==> src/rtl/rpn_stack_ctrl.sv <==
// rpn_stack_ctrl: operand LIFO and op sequencer that drives an external combinational alu
module rpn_stack_ctrl #(
    parameter int DATA_W = 8,
    parameter int DEPTH  = 8
) (
    input  logic                       clk,
    input  logic                       reset,
    input  logic                       cmd_valid,
    output logic                       cmd_ready,
    input  logic [1:0]                 cmd_type,
    input  logic [DATA_W-1:0]          cmd_data,
    input  logic [2:0]                 cmd_op,
    output logic [DATA_W-1:0]          alu_ain,
    output logic [DATA_W-1:0]          alu_bin,
    output logic [2:0]                 alu_op,
    input  logic [DATA_W-1:0]          alu_out,
    output logic [DATA_W-1:0]          top,
    output logic [$clog2(DEPTH+1)-1:0] depth,
    output logic                       res_valid,
    output logic                       err,
    output logic [1:0]                 err_code
);
    localparam int CW = $clog2(DEPTH+1);
    localparam int AW = $clog2(DEPTH);

    typedef enum logic [1:0] {IDLE, LOAD, EXEC} state_t;
    state_t state, state_n;

    logic [DATA_W-1:0] mem [DEPTH];
    logic [AW-1:0]     i0, i1, i2;
    logic [CW-1:0]     need;
    logic [1:0]        chk;
    logic              acc, ok, unary;

    assign i0        = AW'(depth);
    assign i1        = AW'(depth - CW'(1));
    assign i2        = AW'(depth - CW'(2));
    assign top       = (depth != '0) ? mem[i1] : '0;
    assign cmd_ready = state == IDLE;
    assign acc       = cmd_valid && cmd_ready;
    assign ok        = acc && chk == 2'b00;
    assign unary     = alu_op == 3'b011;
    assign need      = (cmd_op == 3'b011) ? CW'(1) : CW'(2);

    // Rejection priority for ops: illegal opcode, then underflow, then divide by zero
    always_comb begin
        chk = 2'b00;
        case (cmd_type)
            2'b00:   chk = (depth == CW'(DEPTH)) ? 2'b01 : 2'b00;
            2'b01:   chk = (cmd_op == 3'b111) ? 2'b11 :
                           (depth < need) ? 2'b10 :
                           (cmd_op == 3'b110 && top == '0) ? 2'b11 : 2'b00;
            2'b10:   chk = (depth == '0) ? 2'b10 : 2'b00;
            default: chk = 2'b00;
        endcase
    end

    always_comb begin
        state_n = state;
        case (state)
            IDLE:    state_n = (ok && cmd_type == 2'b01) ? LOAD : IDLE;
            LOAD:    state_n = EXEC;
            default: state_n = IDLE;
        endcase
    end

    always_ff @(posedge clk or posedge reset) begin
        if (reset) state <= IDLE;
        else       state <= state_n;
    end

    always_ff @(posedge clk or posedge reset) begin
        if (reset) begin
            depth     <= '0;
            alu_ain   <= '0;
            alu_bin   <= '0;
            alu_op    <= '0;
            res_valid <= 1'b0;
            err       <= 1'b0;
            err_code  <= 2'b00;
        end else begin
            res_valid <= 1'b0;
            err       <= 1'b0;
            if (acc && chk != 2'b00) begin
                err      <= 1'b1;
                err_code <= chk;
            end
            if (ok) begin
                case (cmd_type)
                    2'b00:   depth  <= depth + CW'(1);
                    2'b01:   alu_op <= cmd_op;
                    2'b10:   depth  <= depth - CW'(1);
                    default: depth  <= '0;
                endcase
            end
            if (state == LOAD) begin
                alu_ain <= unary ? mem[i1] : mem[i2];
                alu_bin <= unary ? '0 : mem[i1];
            end
            if (state == EXEC) begin
                depth     <= unary ? depth : depth - CW'(1);
                res_valid <= 1'b1;
            end
        end
    end

    // Storage is not reset; only depth defines which entries are meaningful
    always_ff @(posedge clk) begin
        if (ok && cmd_type == 2'b00) mem[i0] <= cmd_data;
        else if (state == EXEC)      mem[unary ? i1 : i2] <= alu_out;
    end
endmodule
==> config.mk <==
export PLATFORM = ihp-sg13g2
export DESIGN_NAME = rpn_stack_ctrl
export DESIGN_NICKNAME = d
export VERILOG_FILES = /design/src/rtl/rpn_stack_ctrl.sv
export SDC_FILE = /design/constraint.sdc
export NUM_CORES = 1
export LEC_CHECK = 0
export BUFFER_PORTS_ARGS = -buffer_cell sg13g2_buf_2
export CORE_AREA = 24 24 156 159
export CTS_BUF_LIST = sg13g2_buf_16
export CTS_CLUSTER_SIZE = 6
export DETAILED_ROUTE_END_ITERATION = 10
export DIE_AREA = 0 0 180 183
export PLACE_DENSITY = 0.91
export SLEW_MARGIN = 20
export SYNTH_ARGS = -nofsm -noshare
export SYNTH_HDL_FRONTEND = slang
export SYNTH_SLANG_ARGS = --single-unit
==> constraint.sdc <==
create_clock -name clk -period 2.2 [get_ports clk]
set_input_delay 0.22 -clock clk [delete_from_list [all_inputs] [get_ports clk]]
set_output_delay 0.22 -clock clk [all_outputs]
set_load 0.05 [all_outputs]
# [Word-level counts from Yosys, hierarchy flattened]
# Memory sizes are Yosys's and may differ from the RTL's.
# Cells that the tools add are included.
[classes] add_sub_neg=3 n_lt_le_gt_ge=1 n_eq_ne=11 muxes=26 reduce_logical=17
[ops] operator="8-bit two-way mux" count=4
[ops] operator="4-bit two-way mux" count=3
[ops] operator="4-bit one-hot mux with 3 select lines" count=1
[ops] operator="2-bit two-way mux" count=5
[ops] operator="1-bit two-way mux" count=9
[ops] operator="8-bit zero test" count=1
[ops] operator="8-bit OR reduction" count=1
[ops] operator="3-bit by 2-bit == test with 1-bit output (second input constant)" count=2
[ops] operator="3-bit == test (second input constant)" count=2
[ops] operator="1-bit logical AND" count=6
[ops] operator="2-bit zero test" count=3
[ops] operator="3-bit two-way mux" count=2
[ops] operator="2-bit one-hot mux with 3 select lines" count=1
[ops] operator="4-bit by 1-bit adder with 4-bit output (second input constant)" count=1
[ops] operator="2-bit by 1-bit == test with 1-bit output (second input constant)" count=2
[ops] operator="2-bit == test (second input constant)" count=2
[ops] operator="4-bit == test (second input constant)" count=1
[ops] operator="4-bit zero test" count=1
[ops] operator="4-bit by 2-bit < comparator with 1-bit output" count=1
[ops] operator="2-bit one-hot mux with 2 select lines" count=1
[ops] operator="2-bit nonzero test" count=2
[ops] operator="4-bit nonzero test" count=1
[ops] operator="4-bit by 1-bit subtractor with 4-bit output (second input constant)" count=1
[ops] operator="3-bit AND reduction" count=1
[ops] operator="other kinds (4)" count=4
[totals] reg_bits=29 ramBits=64 in_bits=24 output_inout_bits=36 elab_cells=67 mem_count=1
[mem_list] memory="mem" words=8 word_bits=8 rd=2 rd_clocked_by_memory_dff=0 wr=1 line="29" text="logic [DATA_W-1:0] mem [DEPTH];"

# [Logic depth before layout (Yosys ltp)]
# Gate-level depths: netlist of run 1.
# An unclocked memory read counts as a cell.
[logic_depth] word_depth=16 mapped_depth=11 ltp_nobuf=7

# [Least setup slack after synthesis of run 1]
# OpenSTA, ideal clock, no wires.
[synth_timing] path_kind="register to register" from="register depth[0]" to="register alu_op[1]" setup_ps=118 arrival_ps=1455 required_time_ps=2082 path_slack_ps=626 stages_incl_launch_ff=9 path_buffers=2 period_less_slack_ps=1574 path_cell_list="dfrbpq_1 -> buf_16 -> buf_16 -> mux4_1 -> or2_1 -> mux2_1 -> nor4_2 -> a21oi_2 -> mux2_1"
[synth_between] elab_chain_cells=12 word_cells_on_any_way=18 classes_between="add/sub (1); order compare (1); eq/ne (1); mux (7); reduce/logical (7); memory (1)"
[synth_lines] element="start: declaration" line="18" text="output logic [$clog2(DEPTH+1)-1:0] depth,"
[synth_lines] element="start signal: assignment" line="90" text="2'b00: depth <= depth + CW'(1);"
[synth_lines] element="start signal: assignment" line="92" text="2'b10: depth <= depth - CW'(1);"
[synth_lines] element="start signal: assignment" line="101" text="depth <= unary ? depth : depth - CW'(1);"
[synth_lines] element="4-bit by 1-bit subtractor with 4-bit output"
[synth_lines] element="memory read 8 x 8 bit"
[synth_lines] element="8-bit two-way mux" line="38" text="assign top = (depth != '0) ? mem[i1] : '0;"
[synth_lines] element="8-bit zero test" line="52" text="(cmd_op == 3'b110 && top == '0) ? 2'b11 : 2'b00;"
[synth_lines] element="1-bit logical AND" line="52"
[synth_lines] element="2-bit two-way mux" line="52"
[synth_lines] element="2-bit two-way mux" line="51" text="(depth < need) ? 2'b10 :"
[synth_lines] element="2-bit two-way mux" line="50" text="2'b01: chk = (cmd_op == 3'b111) ? 2'b11 :"
[synth_lines] element="2-bit one-hot mux with 3 select lines *" line="48" text="case (cmd_type)"
[synth_lines] element="2-bit zero test *" line="41" text="assign ok = acc && chk == 2'b00;"
[synth_lines] element="1-bit logical AND *" line="41"
[synth_lines] element="2-bit AND reduction (no line) *"
[synth_lines] element="end signal: assignment" line="91" text="2'b01: alu_op <= cmd_op;"
[synth_lines] element="end: declaration" line="15" text="output logic [2:0] alu_op,"
# Mark *: on every way between the ends. The rest lies on a longest branch, timed or not.
# A chain may end at the register's enable or synchronous reset.

# [Worst setup path in the final report of run 1]
[layout_timing] from="register depth[0]" to="output top[6]"
[layout_between] elab_chain_cells=3 word_cells_on_any_way=4 classes_between="add/sub (1); mux (1); reduce/logical (1); memory (1)"
[layout_lines] element="4-bit by 1-bit subtractor with 4-bit output"
[layout_lines] element="memory read 8 x 8 bit"
[layout_lines] element="8-bit two-way mux *" line="38"
[layout_lines] element="end: declaration" line="17" text="output logic [DATA_W-1:0] top,"
# Marked as above.

==> flow_summary.ini, run 1 <==
[floorplanning]
die_w_um = 180
ios = 60
n_tap_cell = 0
start_util_pct = 59.83
die_area_um2 = 32940
coreArea_um2 = 17460
fp-row-count = 35
die-height_um = 183

[pwr]
pwr-share-comb_pct = 42.8
power.density_nw_per_um2 = 785.2
p_leak_nw = 439.1
pwr-share-clk_pct = 17.5
p_switching_mw = 3.413
pwr-share-seq_pct = 39.7
switching_share_pct = 36.10
irDropWorstVdd_mv = 7.850
finalPower_mw = 9.455
intPower_mw = 6.042

[clock_tree]
cts_tree = done
postCtsHoldBufs = 0
clk_latency_ns = 0.22
path_clk_slew_ns = 0.03
cts_made_buffers = 17
cts_resized = 0
cts.sinks = 93
cts_max_level = 4
cts_buffer_depth = 2
root_buffer = buf_16
cts_setup_buffers = 0

[logic_synthesis]
synth-seq-area-share_pct = 43.60
synth_area_um2 = 10450
synthFlopType = dfrbpq_1
synthCells = 616
yosysWarnings = 1
synth_cell_types = 35
ys_seq_elements = 93
syn_area_per_cell_um2 = 16.96

[critical_path]
critPathBufInv = 4
cp.arrival_ns = 1.71
required_ns = 1.98
path_common_cell = buf_2
max_stage_delay_ns = 0.30
crit_type = flip-flop to primary output
start_kind = flip-flop
cp_top_family = buffers and inverters
crit_path_top_delay_cell = mux4_1
critPathMaxFanout = 8
crit_chain = buf_2, buf_2, buf_1, mux4_1, mux2_1, and2_1, buf_2
worstSetupEndpointType = primary output

[route]
first_iter_violations = 738
post_drt_wl_per_cell_um = 36.22
totalWireLength_mm = 27.53
first_pass_iters = 5
drc = 0
postRouteAntennaNets = 0
vias = 5792
viasPerCell = 7.621

[global_routing]
grt_pass1_vias = 5432
gr-usage-all-layers_pct = 11.07
grt_max_degree = 17
gr-total-overflow = 0
grt_first_pass_wirelength_mm = 41.41
antenna_found_initial = 0

[timing]
clock.fmax_mhz = 517.8
rsz0062_at_grt = false
post-route-period-util_pct = 87.78
finalSetupTns_ns = 0
setup_viol = 0
maxSlewHeadroom_pct = 78.17
hold_violations = 0
tightestPinTransition_ns = 0.5473
fin_crit_ns = 1.931
drv_fanout = 1
drv_slew = 0
finalClockSkew_ns = 0.01251

[cells_and_area]
drive_gt1_share_pct = 12.37
syn2layout_area_growth_pct = 15.25
layout_commonest_cell = dfrbpq_1
nets = 783
diodes = 0
mostFrequentLayoutCells = 93 x dfrbpq_1, 89 x nor2_1, 71 x inv_1
final_area_um2 = 12040

[hold_path]
hold_class = input pin to flip-flop

[placed_design]
dpl_cell_area_um2 = 11250
gp_congestion = 0.5417
port_buffers = 59
place_hpwl_mm = 18.69

[job]
maxCapViolations = 0

[status]
violations = fanout limit
outcome = finished with violations
[cells by family (layout without fill, tap and decap cells)]
kind of cell / after synthesis / count (layout) / synth area share, %
AO/OA/AOI/OAI: 136 / 136 / 15.74
buffers and inverters: 126 / 207 / 9.586
flip-flops: 93 / 93 / 43.60
XOR/XNOR: 3 / 3 / 0.4168
other: 1 / 64 / 0.06946
multiplexers: 50 / 50 / 14.22
AND/OR/NAND/NOR: 207 / 207 / 16.36
[power groups by stage]
stage                     Clock, mW  Combinational [mW]  Sequential, mW
final                          1.65                4.05            3.76
after global routing           1.70                4.27            3.80
after CTS                      1.65                3.99            3.73
after detailed placement          0                3.86            3.72
after global placement            0                3.74            3.68
after floorplan                   0                2.75            3.87
[worst register-to-register path, stage by stage (launching register included)]
cell and delay, ns:
dfrbpq_1 0.27, buf_1 0.18, buf_1 0.26, and4_1 0.31
a21o_1 0.12, a22oi_1 0.30, a221oi_1 0.28
[layout make-up]
class                   instances  area, um^2
repair buffers                116       954.4
clock inverters                 3       16.33
clock buffers                  17       771.1
inverters                      71       395.5
flip-flops and latches         93        4556
tie cells                      64       464.5
multi-input cells             396        4884
fillers                       708        5421
[cells in the mapped netlist (3+ instances only)]
library cell  number  area [um^2]
buf_2             17        154.2
a21oi_2            5        72.58
o21ai_1           39        353.8
nor3_1             5        45.36
buf_8              3        70.76
nor2b_1            4        36.29
buf_1             26        188.7
xnor2_1            3        43.55
inv_1             68        370.1
nor2_2             4        43.55
dfrbpq_1          93         4556
nand3_1           12        108.9
nand2b_1          13        117.9
a22oi_1           16        173.6
or2_1              4        36.29
buf_4              7        101.6
nand4_1            6        65.32
a221oi_1          64        929.0
a21oi_1           10        90.72
and2_1            17        154.2
mux2_1            21        381.0
nand2_1           43        312.1
mux4_1            29         1105
nor2_1            89        645.9
[layer usage]
layer	global-route usage (%)	vias up	wire, um
Metal1	-	2524	-
Metal4	2.068	15	3933
Metal5	0	-	136
Metal2	28.22	2693	12110
Metal3	15.79	560	11340
[registers in the layout, indices dropped and copies added (netlist names)]
name	count
res_valid	1
alu_op	3
err_code	2
alu_bin	8
mem	64
err	1
alu_ain	8
depth	4
state	2
[path summary, 6_finish.rpt]
path | startpoint | cells after the start | slack, ns | endpoint
worst max-delay path | depth[0] | 7 | 0.27 | top[6]
worst min-delay path | cmd_op[1] | 2 | 0.22 | alu_op[1]
worst max register to register | depth[1] | 6 | 0.31 | mem[7][0]
worst min register to register | alu_ain[5] | 2 | 0.28 | alu_ain[5]
max in group asynchronous | reset | 4 | 1.41 | alu_op[2]
min in group asynchronous | reset | 2 | 0.24 | alu_ain[0]
[metrics by stage]
stage | utilization, % | instances | setup slack [ns] | hold slack [ns]
2_1_floorplan | - | 679 | 0.6262 | 0.2856
3_3_place_gp | 64.45 | 740 | 0.4747 | 0.2727
3_5_place_dp | 64.45 | 740 | 0.4281 | 0.2758
4_1_cts | 68.96 | 760 | 0.2674 | 0.1968
5_1_grt | 68.96 | 760 | 0.1663 | 0.2083
6_report | 68.96 | 760 | 0.2688 | 0.2176
(Power assumes the default switching activity.)
==> inputs of run 2 (changes only) <==
--- a/config.mk
+++ b/config.mk
@@ -7,11 +7,11 @@
 export LEC_CHECK = 0
 export BUFFER_PORTS_ARGS = -buffer_cell sg13g2_buf_2
 export CORE_AREA = 24 24 156 159
-export CTS_BUF_LIST = sg13g2_buf_16
 export CTS_CLUSTER_SIZE = 6
 export DETAILED_ROUTE_END_ITERATION = 10
 export DIE_AREA = 0 0 180 183
 export PLACE_DENSITY = 0.91
+export SETUP_SLACK_MARGIN = 0.3
 export SLEW_MARGIN = 20
 export SYNTH_ARGS = -nofsm -noshare
 export SYNTH_HDL_FRONTEND = slang
==> flow_summary.ini, run 2 (synthesis results as in run 1) <==
[timing]
hold_violations = 0
drv_fanout = 1
clock.fmax_mhz = 545.8
rsz0062_at_grt = true
post-route-period-util_pct = 83.28
maxSlewHeadroom_pct = 75.87
setup_ws_ns = 0.3679
fin_crit_ns = 1.832
finalSetupTns_ns = 0
drv_slew = 0
finalClockSkew_ns = 0.01340
setup_viol = 0
holdWs_ns = 0.08138
tightestPinTransition_ns = 0.6050

[critical_path]
critPathMaxFanout = 7
r2r_setup_slack_ns = 0.41
rr_worst_depth = 7
crit_type = flip-flop to primary output
required_ns = 1.98
cp.arrival_ns = 1.61
worstSetupEndpointType = primary output
reg2reg_from = depth[1]
reg2reg_to = mem[2][2]
start_kind = flip-flop

[cells_and_area]
layout_commonest_cell = dfrbpq_1
largest_reg_flops = 64
drive_gt1_share_pct = 13.50
diodes = 0
final_cells = 763
fill_cells = 765
top_register = mem
nets = 786
mostFrequentLayoutCells = 91 x dfrbpq_1, 89 x nor2_1, 71 x inv_1
syn2layout_area_growth_pct = 12.29
top_regs = mem: 64 flops, alu_ain: 8 flops, alu_bin: 8 flops

[pwr]
pwr-share-clk_pct = 11.2
finalPower_mw = 8.714
intPower_mw = 5.539
p_leak_nw = 439.6
pwr-share-comb_pct = 46.0
power.density_nw_per_um2 = 742.7
switching_share_pct = 36.43
p_switching_mw = 3.175
irDropWorstVdd_mv = 9.619
pwr-share-seq_pct = 42.8

[floorplanning]
coreArea_um2 = 17460
die_w_um = 180
fp-row-count = 35
die_area_um2 = 32940
ios = 60
n_tap_cell = 0
start_util_pct = 59.83
die-height_um = 183

[global_routing]
grt_pass1_vias = 5192
grt_max_degree = 17
antenna_found_initial = 0
grt_first_pass_wirelength_mm = 37.56
gr-total-overflow = 0
gr-usage-all-layers_pct = 9.988

[clock_tree]
root_buffer = buf_4
cts_buffer_depth = 2
cts_made_buffers = 17
cts_max_level = 4
cts_tree = done
clk_latency_ns = 0.35
cts.sinks = 93
path_clk_slew_ns = 0.04
postCtsHoldBufs = 0

[job]
maxCapViolations = 0

[placed_design]
port_buffers = 59
place_ws_ns = 0.4281
place_inst = 740
place_hpwl_mm = 18.69
gp_congestion = 0.5417

[route]
first_pass_iters = 5
totalWireLength_mm = 24.93
vias = 5501
viasPerCell = 7.210
post_drt_wl_per_cell_um = 32.67
drc = 0
postRouteAntennaNets = 0
first_iter_violations = 437

[hold_path]
holdCritStartpoint = cmd_op[0]
hold_depth = 2
hold_end = alu_op[0]
hold_class = input pin to flip-flop

[status]
violations = fanout limit
outcome = finished with violations
run 2: cell count changes in the layout (fill, tap and decap cells not counted), sizes merged:
cell	change
buf	+3
run 2: layout make-up:
cell class              instances  area, um^2  share of cell area (%)
multi-input cells             396        4884                   41.63
flip-flops and latches         93        4560                   38.86
repair buffers                119        1022                   8.706
tie cells                      64       464.5                   3.959
inverters                      71       395.5                   3.371
clock buffers                  17       391.9                   3.340
clock inverters                 3       16.33                  0.1392
run 2: layer usage:
| layer | wire length, um | up-vias | GRT usage (%) |
|---|---|---|---|
| Metal1 | - | 2527 | - |
| Metal2 | 11290 | 2520 | 25.37 |
| Metal3 | 10820 | 441 | 15.07 |
| Metal4 | 2729 | 13 | 0.8571 |
| Metal5 | 89 | - | 0 |
run 2: worst max-delay path by stage:
stage	start	end	slack (ns)	cells past startpoint
floorplan	depth[0]	alu_op[1]	0.63	8
global placement	depth[1]	mem[7][7]	0.47	6
detailed placement	depth[0]	alu_op[0]	0.43	8
CTS	depth[1]	top[1]	0.30	7
global route	depth[2]	top[5]	0.26	5
finish	depth[0]	top[1]	0.37	8
run 2: repair_timing:
item	4_1_cts	5_1_grt
setup endpoints to repair	4	14
gates resized for setup	7	8
setup buffers	0	3
run 2: per-stage QoR:
step | cell area (um^2) | util (%)
detailed placement | 11250 | 64.45
floorplan | 10910 | -
CTS | 11690 | 66.92
global placement | 11250 | 64.45
global route | 11730 | 67.19
finish | 11730 | 67.19
run 2: power groups by stage:
| stage | logic (mW) | registers (mW) | clock network, mW |
|---|---|---|---|
| final | 4.01 | 3.73 | 0.976 |
| after global routing | 4.27 | 3.78 | 1.05 |
| after CTS | 3.88 | 3.70 | 0.991 |
| after detailed placement | 3.86 | 3.72 | 0 |
| after global placement | 3.74 | 3.68 | 0 |
| after floorplan | 2.75 | 3.87 | 0 |
run 2: worst max-delay path, cell delays in order, from the launching register on:
cell	delay, ns
dfrbpq_2	0.22
buf_4	0.11
buf_1	0.07
inv_1	0.11
mux2_1	0.19
a22oi_1	0.16
nor2_1	0.16
nor2b_1	0.08
buf_2	0.16
==> inputs of run 3 (changes only) <==
--- a/config.mk
+++ b/config.mk
@@ -6,11 +6,11 @@
 export NUM_CORES = 1
 export LEC_CHECK = 0
 export BUFFER_PORTS_ARGS = -buffer_cell sg13g2_buf_2
-export CORE_AREA = 24 24 156 159
+export CORE_AREA = 24 24 165 168
 export CTS_CLUSTER_SIZE = 6
 export DETAILED_ROUTE_END_ITERATION = 10
-export DIE_AREA = 0 0 180 183
-export PLACE_DENSITY = 0.91
+export DIE_AREA = 0 0 189 192
+export PLACE_DENSITY = 0.85
 export SETUP_SLACK_MARGIN = 0.3
 export SLEW_MARGIN = 20
 export SYNTH_ARGS = -nofsm -noshare
==> constraint.sdc (replaced) <==
create_clock -name clk -period 1.6 [get_ports clk]
set_input_delay 0.16 -clock clk [delete_from_list [all_inputs] [get_ports clk]]
set_output_delay 0.16 -clock clk [all_outputs]
set_load 0.05 [all_outputs]
==> flow_summary.ini, run 3 (synthesis results as in run 1) <==
[status]
outcome = finished with violations
violations = fanout limit

[placed_design]
gp_congestion = 0.5526
place_ws_ns = 0.04858
port_buffers = 59
place_hpwl_mm = 19.24

[hold_path]
hold_class = input pin to flip-flop
holdCritStartpoint = cmd_op[0]
hold_depth = 2

[critical_path]
critPathMaxFanout = 8
critPathBufInv = 4
cp.arrival_ns = 1.73
cp_top_family = compound AO/OA/AOI/OAI gates
max_stage_delay_ns = 0.22
crit_chain = buf_8, nor2_2, buf_1, nand4_1, buf_1, nand3_1, o21ai_1, a22oi_1, buf_8, a221oi_1
crit_type = flip-flop to flip-flop
start_kind = flip-flop
reg2reg_from = depth[0]
rr_worst_depth = 10
worstSetupEndpointType = flip-flop
crit_start = depth[0]
crit_path_top_delay_cell = dfrbpq_2
path_depth = 10
required_ns = 1.74

[route]
post_drt_wl_per_cell_um = 36.04
vias = 6230
first_pass_iters = 5
metal3_wirelength_mm = 12.39
totalWireLength_mm = 30.81
first_iter_violations = 687
viasPerCell = 7.287
drc = 0
postRouteAntennaNets = 0
dr_wl_metal4_mm = 4.553
metal2Wirelength_mm = 13.67

[floorplanning]
start_util_pct = 53.12
ios = 60
n_tap_cell = 0
die_w_um = 189
fp-row-count = 37
die-height_um = 192
coreArea_um2 = 19670
die_area_um2 = 36290

[global_routing]
grt_max_degree = 17
antenna_found_initial = 0
gr-total-overflow = 0
grt_pass1_vias = 5739
gr-usage-all-layers_pct = 10.55
grt_first_pass_wirelength_mm = 42.93

[timing]
clock.fmax_mhz = 632.3
post-route-period-util_pct = 98.84
maxSlewHeadroom_pct = 88.29
drv_fanout = 1
setup_viol = 0
rsz0062_at_grt = true
setup_ws_ns = 0.01850
tightestPinTransition_ns = 0.2937
hold_violations = 0
finalClockSkew_ns = 0.008835
fin_crit_ns = 1.581
finalSetupTns_ns = 0
drv_slew = 0

[cells_and_area]
layout_commonest_cell = buf_1
top_regs = mem: 64 flops, alu_ain: 8 flops, alu_bin: 8 flops
largest_reg_flops = 64
drive_gt1_share_pct = 21.75
nets = 866
syn2layout_area_growth_pct = 28.60
mostFrequentLayoutCells = 90 x buf_1, 85 x dfrbpq_1, 81 x nor2_1
top_register = mem
diodes = 0

[clock_tree]
cts_buffer_depth = 2
cts_tree = done
cts_max_level = 4
root_buffer = buf_8
cts_made_buffers = 17
path_clk_slew_ns = 0.03
cts.sinks = 93
clk_latency_ns = 0.30

[pwr]
p_leak_nw = 517.4
power.density_nw_per_um2 = 1080
irDropWorstVdd_mv = 19.77

[job]
maxCapViolations = 0
[run 3: where the power goes]
group	total [mW]	internal, mW	switching (mW)
clock network	2.34	1.59	0.751
registers	5.27	4.53	0.743
logic	6.90	3.21	3.69
[run 3: layout make-up]
| type | instances | area (um^2) |
|---|---|---|
| multi-input cells | 396 | 4984 |
| inverters | 71 | 411.9 |
| clock inverters | 3 | 16.33 |
| repair buffers | 199 | 2154 |
| clock buffers | 29 | 836.4 |
| fillers | 803 | 6232 |
| tie cells | 64 | 464.5 |
| flip-flops and latches | 93 | 4570 |
[run 3: per-stage QoR]
step / hold slack, ns / cell area (um^2) / instances / util [%] / total power [mW]
3_3_place_gp: 0.2728 / 11530 / 759 / 58.59 / 10.36
2_1_floorplan: 0.2856 / 11040 / 679 / - / 9.176
5_1_grt: 0.07410 / 13440 / 855 / 68.31 / 14.99
6_report: 0.08039 / 13440 / 855 / 68.31 / 14.51
4_1_cts: 0.06334 / 13000 / 827 / 66.09 / 13.56
3_5_place_dp: 0.2766 / 11530 / 759 / 58.59 / 10.55
[run 3: final timing paths]
kind | to | slack [ns]
setup / recovery | mem[6][7] | 0.02
hold / removal | alu_op[0] | 0.08
setup reg to reg | mem[6][7] | 0.02
hold reg to reg | alu_ain[7] | 0.28
max in group asynchronous | state[1] | 0.96
min in group asynchronous | alu_bin[0] | 0.18
[run 3: worst register-to-register path: stages (launching register included)]
cell and delay (ns):
dfrbpq_2 0.22, buf_8 0.10, nor2_2 0.04, buf_1 0.11
nand4_1 0.09, buf_1 0.10, nand3_1 0.12, o21ai_1 0.18
a22oi_1 0.17, buf_8 0.14, a221oi_1 0.17
[run 3: routing by layer]
layer	track usage, %	share of wire (%)
Metal2	26.29	44
Metal3	15.48	40
Metal4	2.011	15
Metal5	0	0.66
[run 3: what timing repair did]
| item | 4_1_cts | 5_1_grt |
|---|---|---|
| setup buffers | 36 | 28 |
| gates resized for setup | 62 | 33 |
| endpoints found under the setup margin | 99 | 94 |
| hold buffers | 0 | 0 |
| pin swaps | 17 | 23 |
